--- config.mk ---
export PLATFORM = ihp-sg13g2
export DESIGN_NAME = square_sum_root
export DESIGN_NICKNAME = d
export VERILOG_FILES = /design/src/rtl/square_sum_root.sv
export SDC_FILE = /design/constraint.sdc
export NUM_CORES = 1
export LEC_CHECK = 0
export BUFFER_PORTS_ARGS = -buffer_cell sg13g2_buf_2
export CELL_PAD_IN_SITES_DETAIL_PLACEMENT = 0
export CELL_PAD_IN_SITES_GLOBAL_PLACEMENT = 1
export CORE_MARGIN = 25
export CORE_UTILIZATION = 45
export CTS_BUF_LIST = sg13g2_buf_4 sg13g2_buf_8
export CTS_CLUSTER_SIZE = 8
export DETAILED_ROUTE_END_ITERATION = 16
export PLACE_DENSITY = 0.75
export SYNTH_ARGS = -nofsm -noshare
export SYNTH_HDL_FRONTEND = slang
export SYNTH_SLANG_ARGS = --single-unit
--- constraint.sdc ---
create_clock -name clk -period 3.9 [get_ports clk]
set_clock_uncertainty 0.2 [all_clocks]
set_input_delay 0.195 -clock clk [delete_from_list [all_inputs] [get_ports clk]]
set_output_delay 0.195 -clock clk [all_outputs]
set_load 0.1 [all_outputs]
--- src/rtl/square_sum_root.sv ---
// Finds the largest N with 1^2+...+N^2 <= S by accumulating squares through repeated
// addition, and flags an exact hit. Split into a controller FSM and a datapath.

module square_sum_root_ctrl (
    input  logic clk,
    input  logic reset,
    input  logic i_s_valid,
    input  logic i_j_eq_i,
    input  logic i_acc_gt,
    input  logic i_acc_eq,
    output logic o_load,
    output logic o_accum,
    output logic o_inc_j,
    output logic o_advance,
    output logic o_res_gt,
    output logic o_res_eq,
    output logic o_n_valid,
    output logic o_busy
);
    localparam logic [1:0] ST_IDLE  = 2'd0;
    localparam logic [1:0] ST_ACCUM = 2'd1;
    localparam logic [1:0] ST_CHECK = 2'd2;
    localparam logic [1:0] ST_DONE  = 2'd3;

    logic [1:0] r_state;
    logic [1:0] w_state_nxt;
    logic       r_n_valid;
    logic       r_busy;

    // Next-state and datapath control decode
    always_comb begin
        w_state_nxt = r_state;
        o_load      = 1'b0;
        o_accum     = 1'b0;
        o_inc_j     = 1'b0;
        o_advance   = 1'b0;
        o_res_gt    = 1'b0;
        o_res_eq    = 1'b0;
        case (r_state)
            ST_IDLE: begin
                if (i_s_valid) begin
                    o_load      = 1'b1;
                    w_state_nxt = ST_ACCUM;
                end else begin
                    w_state_nxt = ST_IDLE;
                end
            end
            ST_ACCUM: begin
                o_accum = 1'b1;
                if (i_j_eq_i) begin
                    w_state_nxt = ST_CHECK;
                end else begin
                    o_inc_j     = 1'b1;
                    w_state_nxt = ST_ACCUM;
                end
            end
            ST_CHECK: begin
                if (i_acc_gt) begin
                    o_res_gt    = 1'b1;
                    w_state_nxt = ST_DONE;
                end else if (i_acc_eq) begin
                    o_res_eq    = 1'b1;
                    w_state_nxt = ST_DONE;
                end else begin
                    o_advance   = 1'b1;
                    w_state_nxt = ST_ACCUM;
                end
            end
            ST_DONE: begin
                w_state_nxt = ST_IDLE;
            end
            default: begin
                w_state_nxt = ST_IDLE;
            end
        endcase
    end

    // State register; strobes are registered from the next-state so they align with the state
    always_ff @(posedge clk) begin
        if (reset) begin
            r_state   <= ST_IDLE;
            r_n_valid <= 1'b0;
            r_busy    <= 1'b0;
        end else begin
            r_state   <= w_state_nxt;
            r_n_valid <= (w_state_nxt == ST_DONE);
            r_busy    <= (w_state_nxt != ST_IDLE);
        end
    end

    assign o_n_valid = r_n_valid;
    assign o_busy    = r_busy;
endmodule

module square_sum_root_dp (
    input  logic       clk,
    input  logic       reset,
    input  logic [7:0] i_s,
    input  logic       i_load,
    input  logic       i_accum,
    input  logic       i_inc_j,
    input  logic       i_advance,
    input  logic       i_res_gt,
    input  logic       i_res_eq,
    output logic       o_j_eq_i,
    output logic       o_acc_gt,
    output logic       o_acc_eq,
    output logic [3:0] o_n,
    output logic       o_exact
);
    logic [7:0] r_target;
    logic [3:0] r_i;
    logic [3:0] r_j;
    logic [8:0] r_acc;
    logic [3:0] r_n;
    logic       r_exact;
    logic [8:0] w_target_ext;

    // acc is 9 bits: the final iteration (i=9) reaches 285, beyond any 8-bit target
    assign w_target_ext = {1'b0, r_target};
    assign o_j_eq_i     = (r_j == r_i);
    assign o_acc_gt     = (r_acc > w_target_ext);
    assign o_acc_eq     = (r_acc == w_target_ext);

    // Working registers: square of i built as i added i times
    always_ff @(posedge clk) begin
        if (reset) begin
            r_target <= 8'd0;
            r_i      <= 4'd0;
            r_j      <= 4'd0;
            r_acc    <= 9'd0;
        end else if (i_load) begin
            r_target <= i_s;
            r_i      <= 4'd1;
            r_j      <= 4'd1;
            r_acc    <= 9'd0;
        end else if (i_accum) begin
            r_acc <= r_acc + {5'd0, r_i};
            if (i_inc_j) begin
                r_j <= r_j + 4'd1;
            end else begin
                r_j <= r_j;
            end
        end else if (i_advance) begin
            r_i <= r_i + 4'd1;
            r_j <= 4'd1;
        end else begin
            r_acc <= r_acc;
        end
    end

    // Result registers hold from one DONE to the next; only reset clears them
    always_ff @(posedge clk) begin
        if (reset) begin
            r_n     <= 4'd0;
            r_exact <= 1'b0;
        end else if (i_res_gt) begin
            r_n     <= r_i - 4'd1;
            r_exact <= 1'b0;
        end else if (i_res_eq) begin
            r_n     <= r_i;
            r_exact <= 1'b1;
        end else begin
            r_n     <= r_n;
            r_exact <= r_exact;
        end
    end

    assign o_n     = r_n;
    assign o_exact = r_exact;
endmodule

module square_sum_root (
    input  logic       clk,
    input  logic       reset,
    input  logic [7:0] S,
    input  logic       S_valid,
    output logic [3:0] N,
    output logic       exact,
    output logic       N_valid,
    output logic       busy
);
    logic w_load;
    logic w_accum;
    logic w_inc_j;
    logic w_advance;
    logic w_res_gt;
    logic w_res_eq;
    logic w_j_eq_i;
    logic w_acc_gt;
    logic w_acc_eq;

    square_sum_root_ctrl u_ctrl (
        .clk       (clk),
        .reset     (reset),
        .i_s_valid (S_valid),
        .i_j_eq_i  (w_j_eq_i),
        .i_acc_gt  (w_acc_gt),
        .i_acc_eq  (w_acc_eq),
        .o_load    (w_load),
        .o_accum   (w_accum),
        .o_inc_j   (w_inc_j),
        .o_advance (w_advance),
        .o_res_gt  (w_res_gt),
        .o_res_eq  (w_res_eq),
        .o_n_valid (N_valid),
        .o_busy    (busy)
    );

    square_sum_root_dp u_dp (
        .clk       (clk),
        .reset     (reset),
        .i_s       (S),
        .i_load    (w_load),
        .i_accum   (w_accum),
        .i_inc_j   (w_inc_j),
        .i_advance (w_advance),
        .i_res_gt  (w_res_gt),
        .i_res_eq  (w_res_eq),
        .o_j_eq_i  (w_j_eq_i),
        .o_acc_gt  (w_acc_gt),
        .o_acc_eq  (w_acc_eq),
        .o_n       (N),
        .o_exact   (exact)
    );
endmodule

== Word-level counts from Yosys, hierarchy flattened ==
Index checks and enable logic that the tools add are counted.
Widths: inputs -> output; s select.

* Register bits after elaboration: 34
* Bits in latches: 0
* RAM bits: 0
* ROM bits: 0
* Bits of input ports: 11
* Output and inout bits: 7
* Logic and storage cells: 65
* Memories: 0

* Add/subtract/negate cells: 4
* Multipliers: 0
* Div/mod/pow operators: 0
* Order comparisons: 1
* Equal/unequal tests: 9
* Shift-type cells: 0
* Muxes and demuxes: 27
* Bitwise gates (word level): 1
* Reduce and logical (&&, ||, !) cells: 12

{| class="wikitable"
|+ Operators by type and width
! operator !! number
|-
| $mux 4 || 5
|-
| $mux 1 || 18
|-
| $add 9x4->9 || 1
|-
| $eq 9x8->1 || 1
|-
| $gt 9x8->1 || 1
|-
| $add 4x1->4 const B || 2
|-
| $pmux 2 s4 || 1
|-
| $reduce_and 2->1 || 4
|-
| $reduce_bool 2->1 || 4
|-
| $eq 2x2->1 const B || 3
|-
| $mux 2 || 3
|-
| $eq 4x4->1 || 1
|-
| $reduce_or 2->1 || 2
|-
| $sub 4x1->4 const B || 1
|-
| $ne 3x2->1 const B || 1
|-
| $reduce_bool 3->1 || 1
|-
| $eq 2x1->1 const B || 1
|-
| $logic_not 2->1 || 1
|-
| $ne 2x1->1 const B || 1
|-
| $ne 2x2->1 const B || 1
|-
| $not 1->1 || 1
|}

== Depth between registers and ports, before layout ==
Gate-level depths: netlist (run 1).

* Word-level depth: 7
* Depth in mapped cells: 7
* Mapped depth without buffers: 6

== Hierarchy ==
From an unflattened synthesis (run 1), not the netlist that was laid out.

* Cell total of the unflattened synthesis: 238
* Area total of the unflattened synthesis: 3714.0 um^2

{| class="wikitable"
|+ Modules (own cells, without submodules)
! module !! instances !! cells each !! area each (um^2)
|-
| square_sum_root_dp || 1 || 213 || 3318.5
|-
| square_sum_root_ctrl || 1 || 25 || 395.5
|}

== Worst setup path before layout (run 1) ==
Ideal clock, no wire load.

* Path kind: register -> register
* Start: register u_dp.r_acc[0]
* End: register u_dp.r_i[0]
* Setup time: 0.135 ns
* Arrival time: 1.076 ns
* Data required time: 3.565 ns
* Slack: 2.490 ns
* Stages on the path, launching flop included: 8
* Path buffers: 1
* Period minus slack after synthesis: 1.410 ns
* Path through: dfrbpq_1 > nand2b_1 > a221oi_1 > a221oi_1 > o21ai_1 > buf_4 > mux2_1 > nor4_2

* Word-level cells in the longest chain between the ends: 6
* Elaborated cells on any way between the ends: 7

{| class="wikitable"
|+ RTL lines
! item !! RTL line !! source
|-
| start: declaration || 114 || <nowiki>logic [8:0] r_acc;</nowiki>
|-
| start signal: assignment || 138 || <nowiki>r_acc <= r_acc + {5'd0, r_i};</nowiki>
|-
| start signal: assignment || 148 || <nowiki>r_acc <= r_acc;</nowiki>
|-
| parallel branches: the longest is 2 deep, another holds $gt 9x8->1 || - ||
|-
| $mux 1 * || 58 || <nowiki>if (i_acc_gt) begin</nowiki>
|-
| $mux 1 * || 39 || <nowiki>case (r_state)</nowiki>
|-
| $reduce_bool 2->1 (no source line) * || - ||
|-
| $reduce_and 2->1 (no source line) * || - ||
|-
| end signal: assignment || 145 || <nowiki>r_i <= r_i + 4'd1;</nowiki>
|-
| end: declaration || 112 || <nowiki>logic [3:0] r_i;</nowiki>
|}

Mark *: on every way between the ends.
A chain may end at the register's enable or synchronous reset.

== Worst setup path after layout (run 1) ==
* Start: register u_dp.r_acc[3]
* End: register u_dp.r_n[3] (netlist: u_dp.o_n[3])

* Word-level cells in the longest chain between the ends: 5
* Elaborated cells on any way between the ends: 9

{| class="wikitable"
|+ RTL lines
! item !! RTL line !! source
|-
| parallel branches: the longest is 5 deep, another holds $gt 9x8->1 || - ||
|-
| end signal: assignment || 158 || <nowiki>r_n <= r_i - 4'd1;</nowiki>
|-
| end signal: assignment || 161 || <nowiki>r_n <= r_i;</nowiki>
|-
| end signal: assignment || 164 || <nowiki>r_n <= r_n;</nowiki>
|-
| end: declaration || 115 || <nowiki>logic [3:0] r_n;</nowiki>
|}

Several ways; the timed one is not identified.

==> impl_metrics.tcl, run 1 <==
set metrics [dict create \
    drt-metal2-wl_um 3478 \
    min_path_type "register to register" \
    path_max_fanout 8 \
    post-route-min-period_ns 1.656 \
    fillerInstances 458 \
    startpoint "u_dp.r_acc[3]$_SDFFE_PP0P_" \
    antenna_found_initial 0 \
    powerDensity_nw_per_um2 192.0 \
    cts_buffer_depth 2 \
    yosys_warnings 1 \
    ys_seq_area_frac 0.4476 \
    ios 18 \
    synth_area_leader_cell "dfrbpq_1" \
    first_pass_iters 4 \
    wl_metal3_um 3075 \
    metal4_wirelength_um 118 \
    postLayoutCellArea_um2 4362 \
    hold_buffers 11 \
    cp-end-kind "register" \
    place_congestion 0.4532 \
    slew_violations 0 \
    grt_use_total 0.04925 \
    place_hpwl_um 5077 \
    worst_pin_slew_ns 0.3783 \
    netlist_area_um2 3721 \
    reg2reg_slack_ns 2.24 \
    routed_wl_um 6672 \
    cp_top_family "compound AO/OA/AOI/OAI gates" \
    core-area_um2 7845 \
    cp_num_buf_inv 1 \
    tns_ns 0 \
    ff2ff_path_depth 7 \
    path_depth 7 \
    clk_pin_slew_ns 0.04 \
    required_ns 3.80 \
    worstPathCellList "nor2b_2 > a221oi_1 > a221oi_1 > o21ai_1 > buf_1 > a221oi_1 > a221oi_1" \
    outcome "complete, no violations" \
    grt_first_pass_wirelength_um 10610 \
    cts_tree "built" \
    synth_common_cells "dfrbpq_1 (34), nand2_1 (26), a21oi_1 (23), nor2_1 (18)" \
    yosysMostFrequentCell "dfrbpq_1" \
    cts_buffers 9 \
    ant_nets 0 \
    die_w_um 140.9 \
    cts_root_buf "buf_4" \
    cts_sinks 34 \
    final_core_util 0.5560 \
    rsz0062_at_grt "false" \
    area_growth_pct 17.21 \
    grt_max_degree 9 \
    fin_nets 320 \
    wire_per_inst_um 21.32 \
    layout.cells.non_filler 313 \
    peakVddDrop_mv 1.212 \
    yosysUniqueCellTypes 37 \
    fmax_mhz 604.0 \
    dpl_cell_area_um2 4019 \
    slowest_stage "dfrbpq_1" \
    grt.overflow.total 0 \
    die_h_um 140.9 \
    slew_headroom 0.8491 \
    synth_seq_cells 34 \
    cp_data_arrival_time_ns 1.55 \
    fin_crit_sh 0.4245 \
    ctsResizeCount 0 \
    cts_htree_levels 3 \
    p_leak_nw 231.6 \
    r2r_start "u_dp.r_acc[3]$_SDFFE_PP0P_" \
    critPathMostFrequentCell "a221oi_1" \
    finalHoldViolations 0 \
    drt_first_iter_violations 138 \
    num_vias 1751 \
    timing.rr.end "u_dp.o_n[3]$_SDFFE_PP0P_" \
    via_per_inst 5.594 \
    insertion_delay_ns 0.23 \
    slowest_delay_ns 0.26 \
    yosys_most_used_dff "dfrbpq_1" \
    drv_fanout 0 \
    post-place-cells 287 \
    initial_utilization 0.4743 \
    ys_top_cells_by_area "dfrbpq_1 (45%), a21oi_1 (5.6%), nand2_1 (5.1%), xnor2_1 (3.9%), xor2_1 (3.9%)" \
    cap_viol_max_count 0 \
    grt_pass1_vias 1754 \
    synthCells 239 \
    rows 23 \
    crit_path_end "u_dp.o_n[3]$_SDFFE_PP0P_" \
    cts_setup_buffers 0 \
    drc 0 \
    fin_total_pwr_mw 0.8374 \
    setup_violations 0 \
    startpoint_type "register" \
    synth_top_area_share 0.4476 \
    postSynthAreaPerCell_um2 15.57 \
    drive_gt1_frac 0.1150 \
    die_area_um2 19860 \
    tap_cells 0 \
    antenna_cells 0 \
    path_class "register to register" \
    port-buffer-count 17 \
]
-- sequential cells by signal (all words and copies together), names as in the netlist --
register and cells:
u_ctrl.r_state 2, u_dp.o_n 4, u_dp.r_j 4, u_ctrl.o_n_valid 1, u_dp.o_exact 1, u_dp.r_target 8, u_dp.r_acc 9, u_dp.r_i 4
u_ctrl.o_busy 1
-- report_power, final --
group / switching (mW) / internal (mW)
combinational: 0.0913 / 0.0560
clock: 0.0846 / 0.0890
sequential: 0.0162 / 0.500
total: 0.192 / 0.645
-- layout by cell type, fill, tap and decap left out, types with 13 or more instances in the layout --
cell      instances
buf_2            17
dfrbpq_1         34
a21oi_1          23
o21ai_1          13
inv_1            17
nand2_1          26
tiehi            34
nand2b_1         13
nor2_1           18
-- layer usage --
layer	GRT usage	part of all wire
Metal3	0.08414	0.46
Metal4	0	0.018
Metal2	0.1163	0.52
Metal5	0	0
-- logic make-up after synthesis --
group	share of synthesized area
simple gates	0.2579
compound gates	0.1394
flops	0.4476
buf+inv	0.06533
xor+xnor	0.07801
mux	0.009751
other cells	0.001950
-- stage by stage --
step / hold slack [ns] / worst slack, ns
3_3_place_gp: 0.07955 / 2.314
3_5_place_dp: 0.08579 / 2.266
4_1_cts: 0.09690 / 2.252
6_report: 0.09368 / 2.244
5_1_grt: 0.1116 / 2.125
2_1_floorplan: 0.08599 / 2.490
-- final cells by class --
| type | instances | area [µm²] | area share |
|---|---|---|---|
| Tie cell | 34 | 246.8 | 0.05657 |
| Timing Repair Buffer | 36 | 391.9 | 0.08985 |
| Clock buffer | 9 | 130.6 | 0.02995 |
| Sequential cell | 34 | 1666 | 0.3819 |
| Inverter | 14 | 88.91 | 0.02038 |
| Multi-Input combinational cell | 180 | 1805 | 0.4139 |
| Clock inverter | 6 | 32.66 | 0.007488 |
-- worst reg2reg max path, delay by kind of cell, from the launching register on --
family / cells / stage delay, ns
compound gates: 5 / 0.74
buf+inv: 1 / 0.17
flops: 1 / 0.26
simple gates: 1 / 0.14
-- worst min-delay path by stage --
stage                                       start                       endpoint  slack [ns]  cells past startpoint
global placement         u_dp.o_n[2]$_SDFFE_PP0P_       u_dp.o_n[2]$_SDFFE_PP0P_        0.08                      2
floorplan           u_dp.r_target[5]$_SDFFE_PP0P_  u_dp.r_target[5]$_SDFFE_PP0P_        0.09                      2
global route             u_dp.o_n[2]$_SDFFE_PP0P_       u_dp.o_n[2]$_SDFFE_PP0P_        0.11                      2
finish                   u_dp.o_n[2]$_SDFFE_PP0P_       u_dp.o_n[2]$_SDFFE_PP0P_        0.09                      2
detailed placement       u_dp.o_n[2]$_SDFFE_PP0P_       u_dp.o_n[2]$_SDFFE_PP0P_        0.09                      2
CTS                      u_dp.o_n[2]$_SDFFE_PP0P_       u_dp.o_n[2]$_SDFFE_PP0P_         0.1                      2
Power figures use the tool's default switching activity.
==> run 2, diff against run 1 <==
--- a/config.mk
+++ b/config.mk
@@ -9,11 +9,11 @@
 export CELL_PAD_IN_SITES_DETAIL_PLACEMENT = 0
 export CELL_PAD_IN_SITES_GLOBAL_PLACEMENT = 1
 export CORE_MARGIN = 25
-export CORE_UTILIZATION = 45
+export CORE_UTILIZATION = 44
 export CTS_BUF_LIST = sg13g2_buf_4 sg13g2_buf_8
 export CTS_CLUSTER_SIZE = 8
 export DETAILED_ROUTE_END_ITERATION = 16
-export PLACE_DENSITY = 0.75
+export PLACE_DENSITY = 0.77
 export SYNTH_ARGS = -nofsm -noshare
 export SYNTH_HDL_FRONTEND = slang
 export SYNTH_SLANG_ARGS = --single-unit
==> constraint.sdc (replaced) <==
create_clock -name clk -period 1.4 [get_ports clk]
set_clock_uncertainty 0.2 [all_clocks]
set_input_delay 0.07 -clock clk [delete_from_list [all_inputs] [get_ports clk]]
set_output_delay 0.07 -clock clk [all_outputs]
set_load 0.1 [all_outputs]
==> run 2 against run 1 <==
  * The run now ends with setup timing unresolved
  * Sequential share of layout area is 3.6 points lower
  * Count of clock-buffer cells in the layout stayed put
  * Non-clock buffer count grew 49
  * Combinational power grew to 3.5 times the previous value
  * Hold slack improved by 0.011 ns
  * Via count increased by 6.9%
  * Setup slack got worse by 2.3 ns
  * Critical path type unchanged
  * Highest routed layer unchanged
==> impl_metrics.tcl, run 2 (synthesis results as in run 1) <==
set metrics [dict create \
    drc 0 \
    postLayoutCellArea_um2 4864 \
    grt_first_pass_wirelength_um 11430 \
    regMostFlops "u_dp.r_acc" \
    slew_headroom 0.9132 \
    rows 23 \
    ios 18 \
    layout_commonest_cell "buf_1" \
    p_sw_mw 0.5655 \
    peakVddDrop_mv 8.872 \
    layout_common_cells "buf_1 (46), tiehi (34), buf_2 (27), dfrbpq_1 (25), nand2_1 (24)" \
    tap_cells 0 \
    pwr-share-comb 0.210 \
    area_growth_pct 30.72 \
    critPathMostFrequentCell "a221oi_1" \
    cts_root_buf "buf_4" \
    grt.overflow.total 0 \
    core-area_um2 7929 \
    cp_data_arrival_time_ns 1.36 \
    metal4_wirelength_um 108 \
    grt_pass1_vias 1966 \
    drive_gt1_frac 0.1989 \
    cp_top_family "compound AO/OA/AOI/OAI gates" \
    antenna_cells 0 \
    reg_top3 "u_dp.r_acc x9, u_dp.r_target x8" \
    grt_max_degree 9 \
    worst_pin_slew_ns 0.2177 \
    worstPathCellList "nand2b_1 > a221oi_1 > a221oi_1 > o21ai_1 > buf_2 > buf_8 > nand3_1 > mux2_1" \
    slowest_delay_ns 0.19 \
    grt_use_total 0.05162 \
    slew_violations 0 \
    post-place-cells 328 \
    hold_ws_ns 0.1052 \
    dpl_cell_area_um2 4331 \
    setup_violations 4 \
    cts_sinks 34 \
    drt-metal2-wl_um 3847 \
    routed_wl_um 7018 \
    cap_viol_max_count 0 \
    cts_tree "built" \
    slowest_stage "dfrbpq_2" \
    p_sw_frac 0.2323 \
    startpoint_type "register" \
    internal-power_mw 1.869 \
    setup_ws_ns -0.04655 \
    die_w_um 142.0 \
    insertion_delay_ns 0.23 \
    wire_per_inst_um 19.39 \
    num_vias 1872 \
    tns_ns -0.1499 \
    place_ws_ns -0.02807 \
    clk_pin_slew_ns 0.04 \
    p_leak_nw 209.5 \
    port-buffer-count 17 \
    place_hpwl_um 5330 \
    initial_utilization 0.4693 \
    cts_buffer_depth 2 \
    cts_buffers 9 \
    rsz0062_at_grt "true" \
    finalHoldViolations 0 \
    path_max_fanout 7 \
    fin_crit_sh 1.033 \
    first_pass_iters 4 \
    largest_register_ffs 9 \
    die_area_um2 20150 \
    power_frac_clock 0.201 \
    min_path_type "register to register" \
    via_per_inst 5.171 \
    ant_nets 0 \
    fin_nets 369 \
    cts_htree_levels 3 \
    cp_num_buf_inv 2 \
    die_h_um 142.0 \
    antenna_found_initial 0 \
    final_core_util 0.6135 \
    drt_first_iter_violations 71 \
    post-route-min-period_ns 1.447 \
    required_ns 1.31 \
    wl_metal3_um 3062 \
    place_congestion 0.4531 \
    outcome "complete, but fails checks" \
    layout.cells.non_filler 362 \
    violations "setup timing" \
    powerDensity_nw_per_um2 500.5 \
    cp-end-kind "register" \
    path_class "register to register" \
    fmax_mhz 691.3 \
    drv_fanout 0 \
    fin_total_pwr_mw 2.435 \
    seq_power_share 0.588 \
]
[run 2: changes by cell type in the layout (fill, tap and decap cells not counted), sizes merged]
cell,previous run,this run
dlygate4sd3,11,10
buf,34,84
[run 2: per-layer routing]
| layer | global-route usage | vias to the layer above | share of wire |
|---|---|---|---|
| Metal1 | - | 1053 | - |
| Metal2 | 0.1292 | 805 | 0.55 |
| Metal3 | 0.08253 | 14 | 0.44 |
| Metal4 | 0 | 0 | 0.015 |
| Metal5 | 0 | - | 0 |
[run 2: what timing repair did]
action | in CTS | in global routing
setup buffers | 2 | 9
hold buffers | 10 | 0
cloned | 0 | 0
resized for setup | 10 | 19
hold endpoints to repair | 17 | 0
pin swaps | 10 | 19
endpoints found under the setup margin | 7 | 19
[run 2: worst paths after layout]
check	to	slack (ns)	depth (start not counted)	start
setup reg to reg	u_dp.r_i[3]$_SDFFE_PP0P_	-0.05	8	u_dp.r_acc[1]$_SDFFE_PP0P_
hold / removal	u_dp.o_n[2]$_SDFFE_PP0P_	0.11	2	u_dp.o_n[2]$_SDFFE_PP0P_
hold reg to reg	u_dp.o_n[2]$_SDFFE_PP0P_	0.11	2	u_dp.o_n[2]$_SDFFE_PP0P_
setup / recovery	u_dp.r_i[3]$_SDFFE_PP0P_	-0.05	8	u_dp.r_acc[1]$_SDFFE_PP0P_
[run 2: power by group through the flow]
stage	logic [mW]	registers (mW)	clock network, mW
floorplan	0.282	1.48	0
detailed placement	0.436	1.45	0
global placement	0.436	1.44	0
CTS	0.475	1.43	0.507
global route	0.566	1.44	0.553
finish	0.512	1.43	0.490
[run 2: worst register-to-register path: stages, from the launching register on]
cell and delay [ns]:
dfrbpq_2 0.19, nand2b_1 0.08, a221oi_1 0.14, a221oi_1 0.13, o21ai_1 0.11, buf_2 0.14
buf_8 0.09, nand3_1 0.08, mux2_1 0.15
[run 2: cell type report]
| cell class | count | area [µm²] |
|---|---|---|
| Fill cell | 453 | 3065 |
| Multi-Input combinational cell | 180 | 1892 |
| Sequential cell | 34 | 1682 |
| Timing Repair Buffer | 85 | 789.3 |
| Tie cell | 34 | 246.8 |
| Clock buffer | 9 | 130.6 |
| Inverter | 14 | 90.72 |
| Clock inverter | 6 | 32.66 |
==> run 3, diff against run 2 <==
==> config.mk (replaced) <==
export PLATFORM = ihp-sg13g2
export DESIGN_NAME = square_sum_root
export DESIGN_NICKNAME = d
export VERILOG_FILES = /design/src/rtl/square_sum_root.sv
export SDC_FILE = /design/constraint.sdc
export NUM_CORES = 1
export LEC_CHECK = 0
export BUFFER_PORTS_ARGS = -buffer_cell sg13g2_buf_2
export CORE_MARGIN = 25
export CORE_UTILIZATION = 45
export CTS_BUF_LIST = sg13g2_buf_4 sg13g2_buf_8
export CTS_CLUSTER_SIZE = 8
export DETAILED_ROUTE_END_ITERATION = 16
export PLACE_DENSITY = 0.64
export SYNTH_ARGS = -nofsm -noshare
export SYNTH_HDL_FRONTEND = slang
export SYNTH_SLANG_ARGS = --single-unit
==> run 3 against run 2 <==
  * The flow still finishes with violations (setup timing)
  * Clock power about the same
  * Combinational power down 1%
  * Register-to-register slack about the same
  * Hold slack about the same
  * Cell count down 1.1%
  * Design area down 0.71%
  * Critical path depth unchanged
  * Maximum frequency down 0.97%
  * Via count down 1.0%
  * Die area down 1.4%
  * Largest power group unchanged
==> impl_metrics.tcl, run 3 (synthesis results as in run 1) <==
set metrics [dict create \
    die_area_um2 19860 \
    startpoint_type "register" \
    cts_buffer_depth 2 \
    fin_nets 365 \
    violations "setup timing" \
    tns_ns -0.1877 \
    cp-end-kind "register" \
    hold_ws_ns 0.1055 \
    powerDensity_nw_per_um2 502.7 \
    drc 0 \
    wire_per_inst_um 19.84 \
    fmax_mhz 684.6 \
    grt.overflow.total 0 \
    via_per_inst 5.176 \
    min_from "u_dp.o_n[2]$_SDFFE_PP0P_" \
    p_leak_nw 209.5 \
    core-area_um2 7845 \
    drv_fanout 0 \
    ant_nets 0 \
    rsz0062_at_grt "true" \
    layout_commonest_cell "buf_1" \
    reg2reg_slack_ns -0.06 \
    initial_utilization 0.4743 \
    place_hpwl_um 5384 \
    grt_use_total 0.05098 \
    reg_top3 "u_dp.r_acc x9, u_dp.r_target x8" \
    cts_tree "built" \
    slew_violations 0 \
    routed_wl_um 7101 \
    path_class "register to register" \
    drive_gt1_frac 0.2011 \
    insertion_delay_ns 0.23 \
    cap_viol_max_count 0 \
    place_congestion 0.4550 \
    fin_total_pwr_mw 2.428 \
    min_path_type "register to register" \
    regMostFlops "u_dp.r_acc" \
    cts_htree_levels 3 \
    setup_ws_ns -0.06065 \
    area_growth_pct 29.79 \
    finalHoldViolations 0 \
    ios 18 \
    cts_sinks 34 \
    post-route-min-period_ns 1.461 \
    die_w_um 140.9 \
    ff2ff_path_depth 8 \
    antenna_cells 0 \
    timing.rr.end "u_dp.r_i[3]$_SDFFE_PP0P_" \
    port-buffer-count 17 \
    rows 23 \
    path_max_fanout 6 \
    worst_pin_slew_ns 0.2451 \
    postLayoutCellArea_um2 4830 \
    cp_data_arrival_time_ns 1.38 \
    peakVddDrop_mv 4.720 \
    required_ns 1.32 \
    layout_common_cells "buf_1 (43), tiehi (34), buf_2 (26), dfrbpq_1 (25), nand2_1 (24)" \
    drt_first_iter_violations 106 \
    outcome "complete, but fails checks" \
    cts_buffers 9 \
    grt_max_degree 9 \
    fin_crit_sh 1.043 \
    setup_violations 6 \
    dpl_cell_area_um2 4309 \
    min_to "u_dp.o_n[2]$_SDFFE_PP0P_" \
    antenna_found_initial 0 \
    grt_first_pass_wirelength_um 11160 \
    num_vias 1853 \
    slew_headroom 0.9023 \
    whs_path_depth 2 \
    cts_root_buf "buf_4" \
    grt_pass1_vias 1875 \
    r2r_start "u_dp.r_acc[1]$_SDFFE_PP0P_" \
    first_pass_iters 4 \
    place_ws_ns -0.05411 \
    die_h_um 140.9 \
    largest_register_ffs 9 \
    clk_pin_slew_ns 0.04 \
    tap_cells 0 \
]
[run 3: worst max path at each step]
stage          slack (ns)  cells after the start                           from                          to
6_report            -0.06                      8     u_dp.r_acc[1]$_SDFFE_PP0P_    u_dp.r_i[3]$_SDFFE_PP0P_
5_1_grt             -0.11                      8     u_dp.r_acc[1]$_SDFFE_PP0P_    u_dp.r_i[3]$_SDFFE_PP0P_
4_1_cts             -0.06                      7     u_dp.r_acc[1]$_SDFFE_PP0P_    u_dp.r_i[0]$_SDFFE_PP0P_
3_5_place_dp        -0.05                      8  u_dp.r_target[1]$_SDFFE_PP0P_    u_dp.r_i[3]$_SDFFE_PP0P_
3_3_place_gp        -0.02                      7     u_dp.r_acc[2]$_SDFFE_PP0P_  u_dp.r_acc[7]$_SDFFE_PP0P_
2_1_floorplan      0.0008                      7     u_dp.r_acc[2]$_SDFFE_PP0P_    u_dp.r_i[0]$_SDFFE_PP0P_
[run 3: routing by layer]
layer	track usage	vias to the layer above	part of all wire	routed length (µm)
Metal1	-	1044	-	-
Metal2	0.1306	783	0.57	4024
Metal3	0.07931	24	0.42	2951
Metal4	0	2	0.017	119
Metal5	0	-	0.00084	6
[run 3: cell type report]
class	instances	area, µm²
repair buffers	81	749.3
fillers	441	3016
inverters	14	88.91
tie cells	34	246.8
multi-input cells	180	1900
clock buffers	9	130.6
flip-flops and latches	34	1682
clock inverters	6	32.66
[run 3: worst max-delay path, stage by stage (launching register included)]
cell      delay, ns
dfrbpq_2       0.19
nand2b_1       0.08
a221oi_1       0.15
a221oi_1       0.15
o21ai_1        0.11
buf_2          0.14
buf_8          0.09
nand3_1        0.09
mux2_1         0.15
[run 3: through the flow]
| stage | std cells | utilization |
|---|---|---|
| floorplan | 272 | - |
| global placement | 324 | 0.5493 |
| finish | 358 | 0.6156 |
| CTS | 350 | 0.5967 |
| detailed placement | 324 | 0.5493 |
| global route | 358 | 0.6156 |
[run 3: timing repair]
| item | 4_1_cts | 5_1_grt |
|---|---|---|
| endpoints found under the hold margin | 17 | 0 |
| resized for setup | 6 | 22 |
| pin swaps | 3 | 23 |
| hold buffers | 10 | 0 |
| setup buffers | 1 | 8 |
| endpoints found under the setup margin | 12 | 21 |
[run 3: report_power, final]
part	total, mW	internal (mW)	switching, mW
registers	1.43	1.40	0.0341
logic	0.506	0.215	0.291
clock network	0.492	0.248	0.244
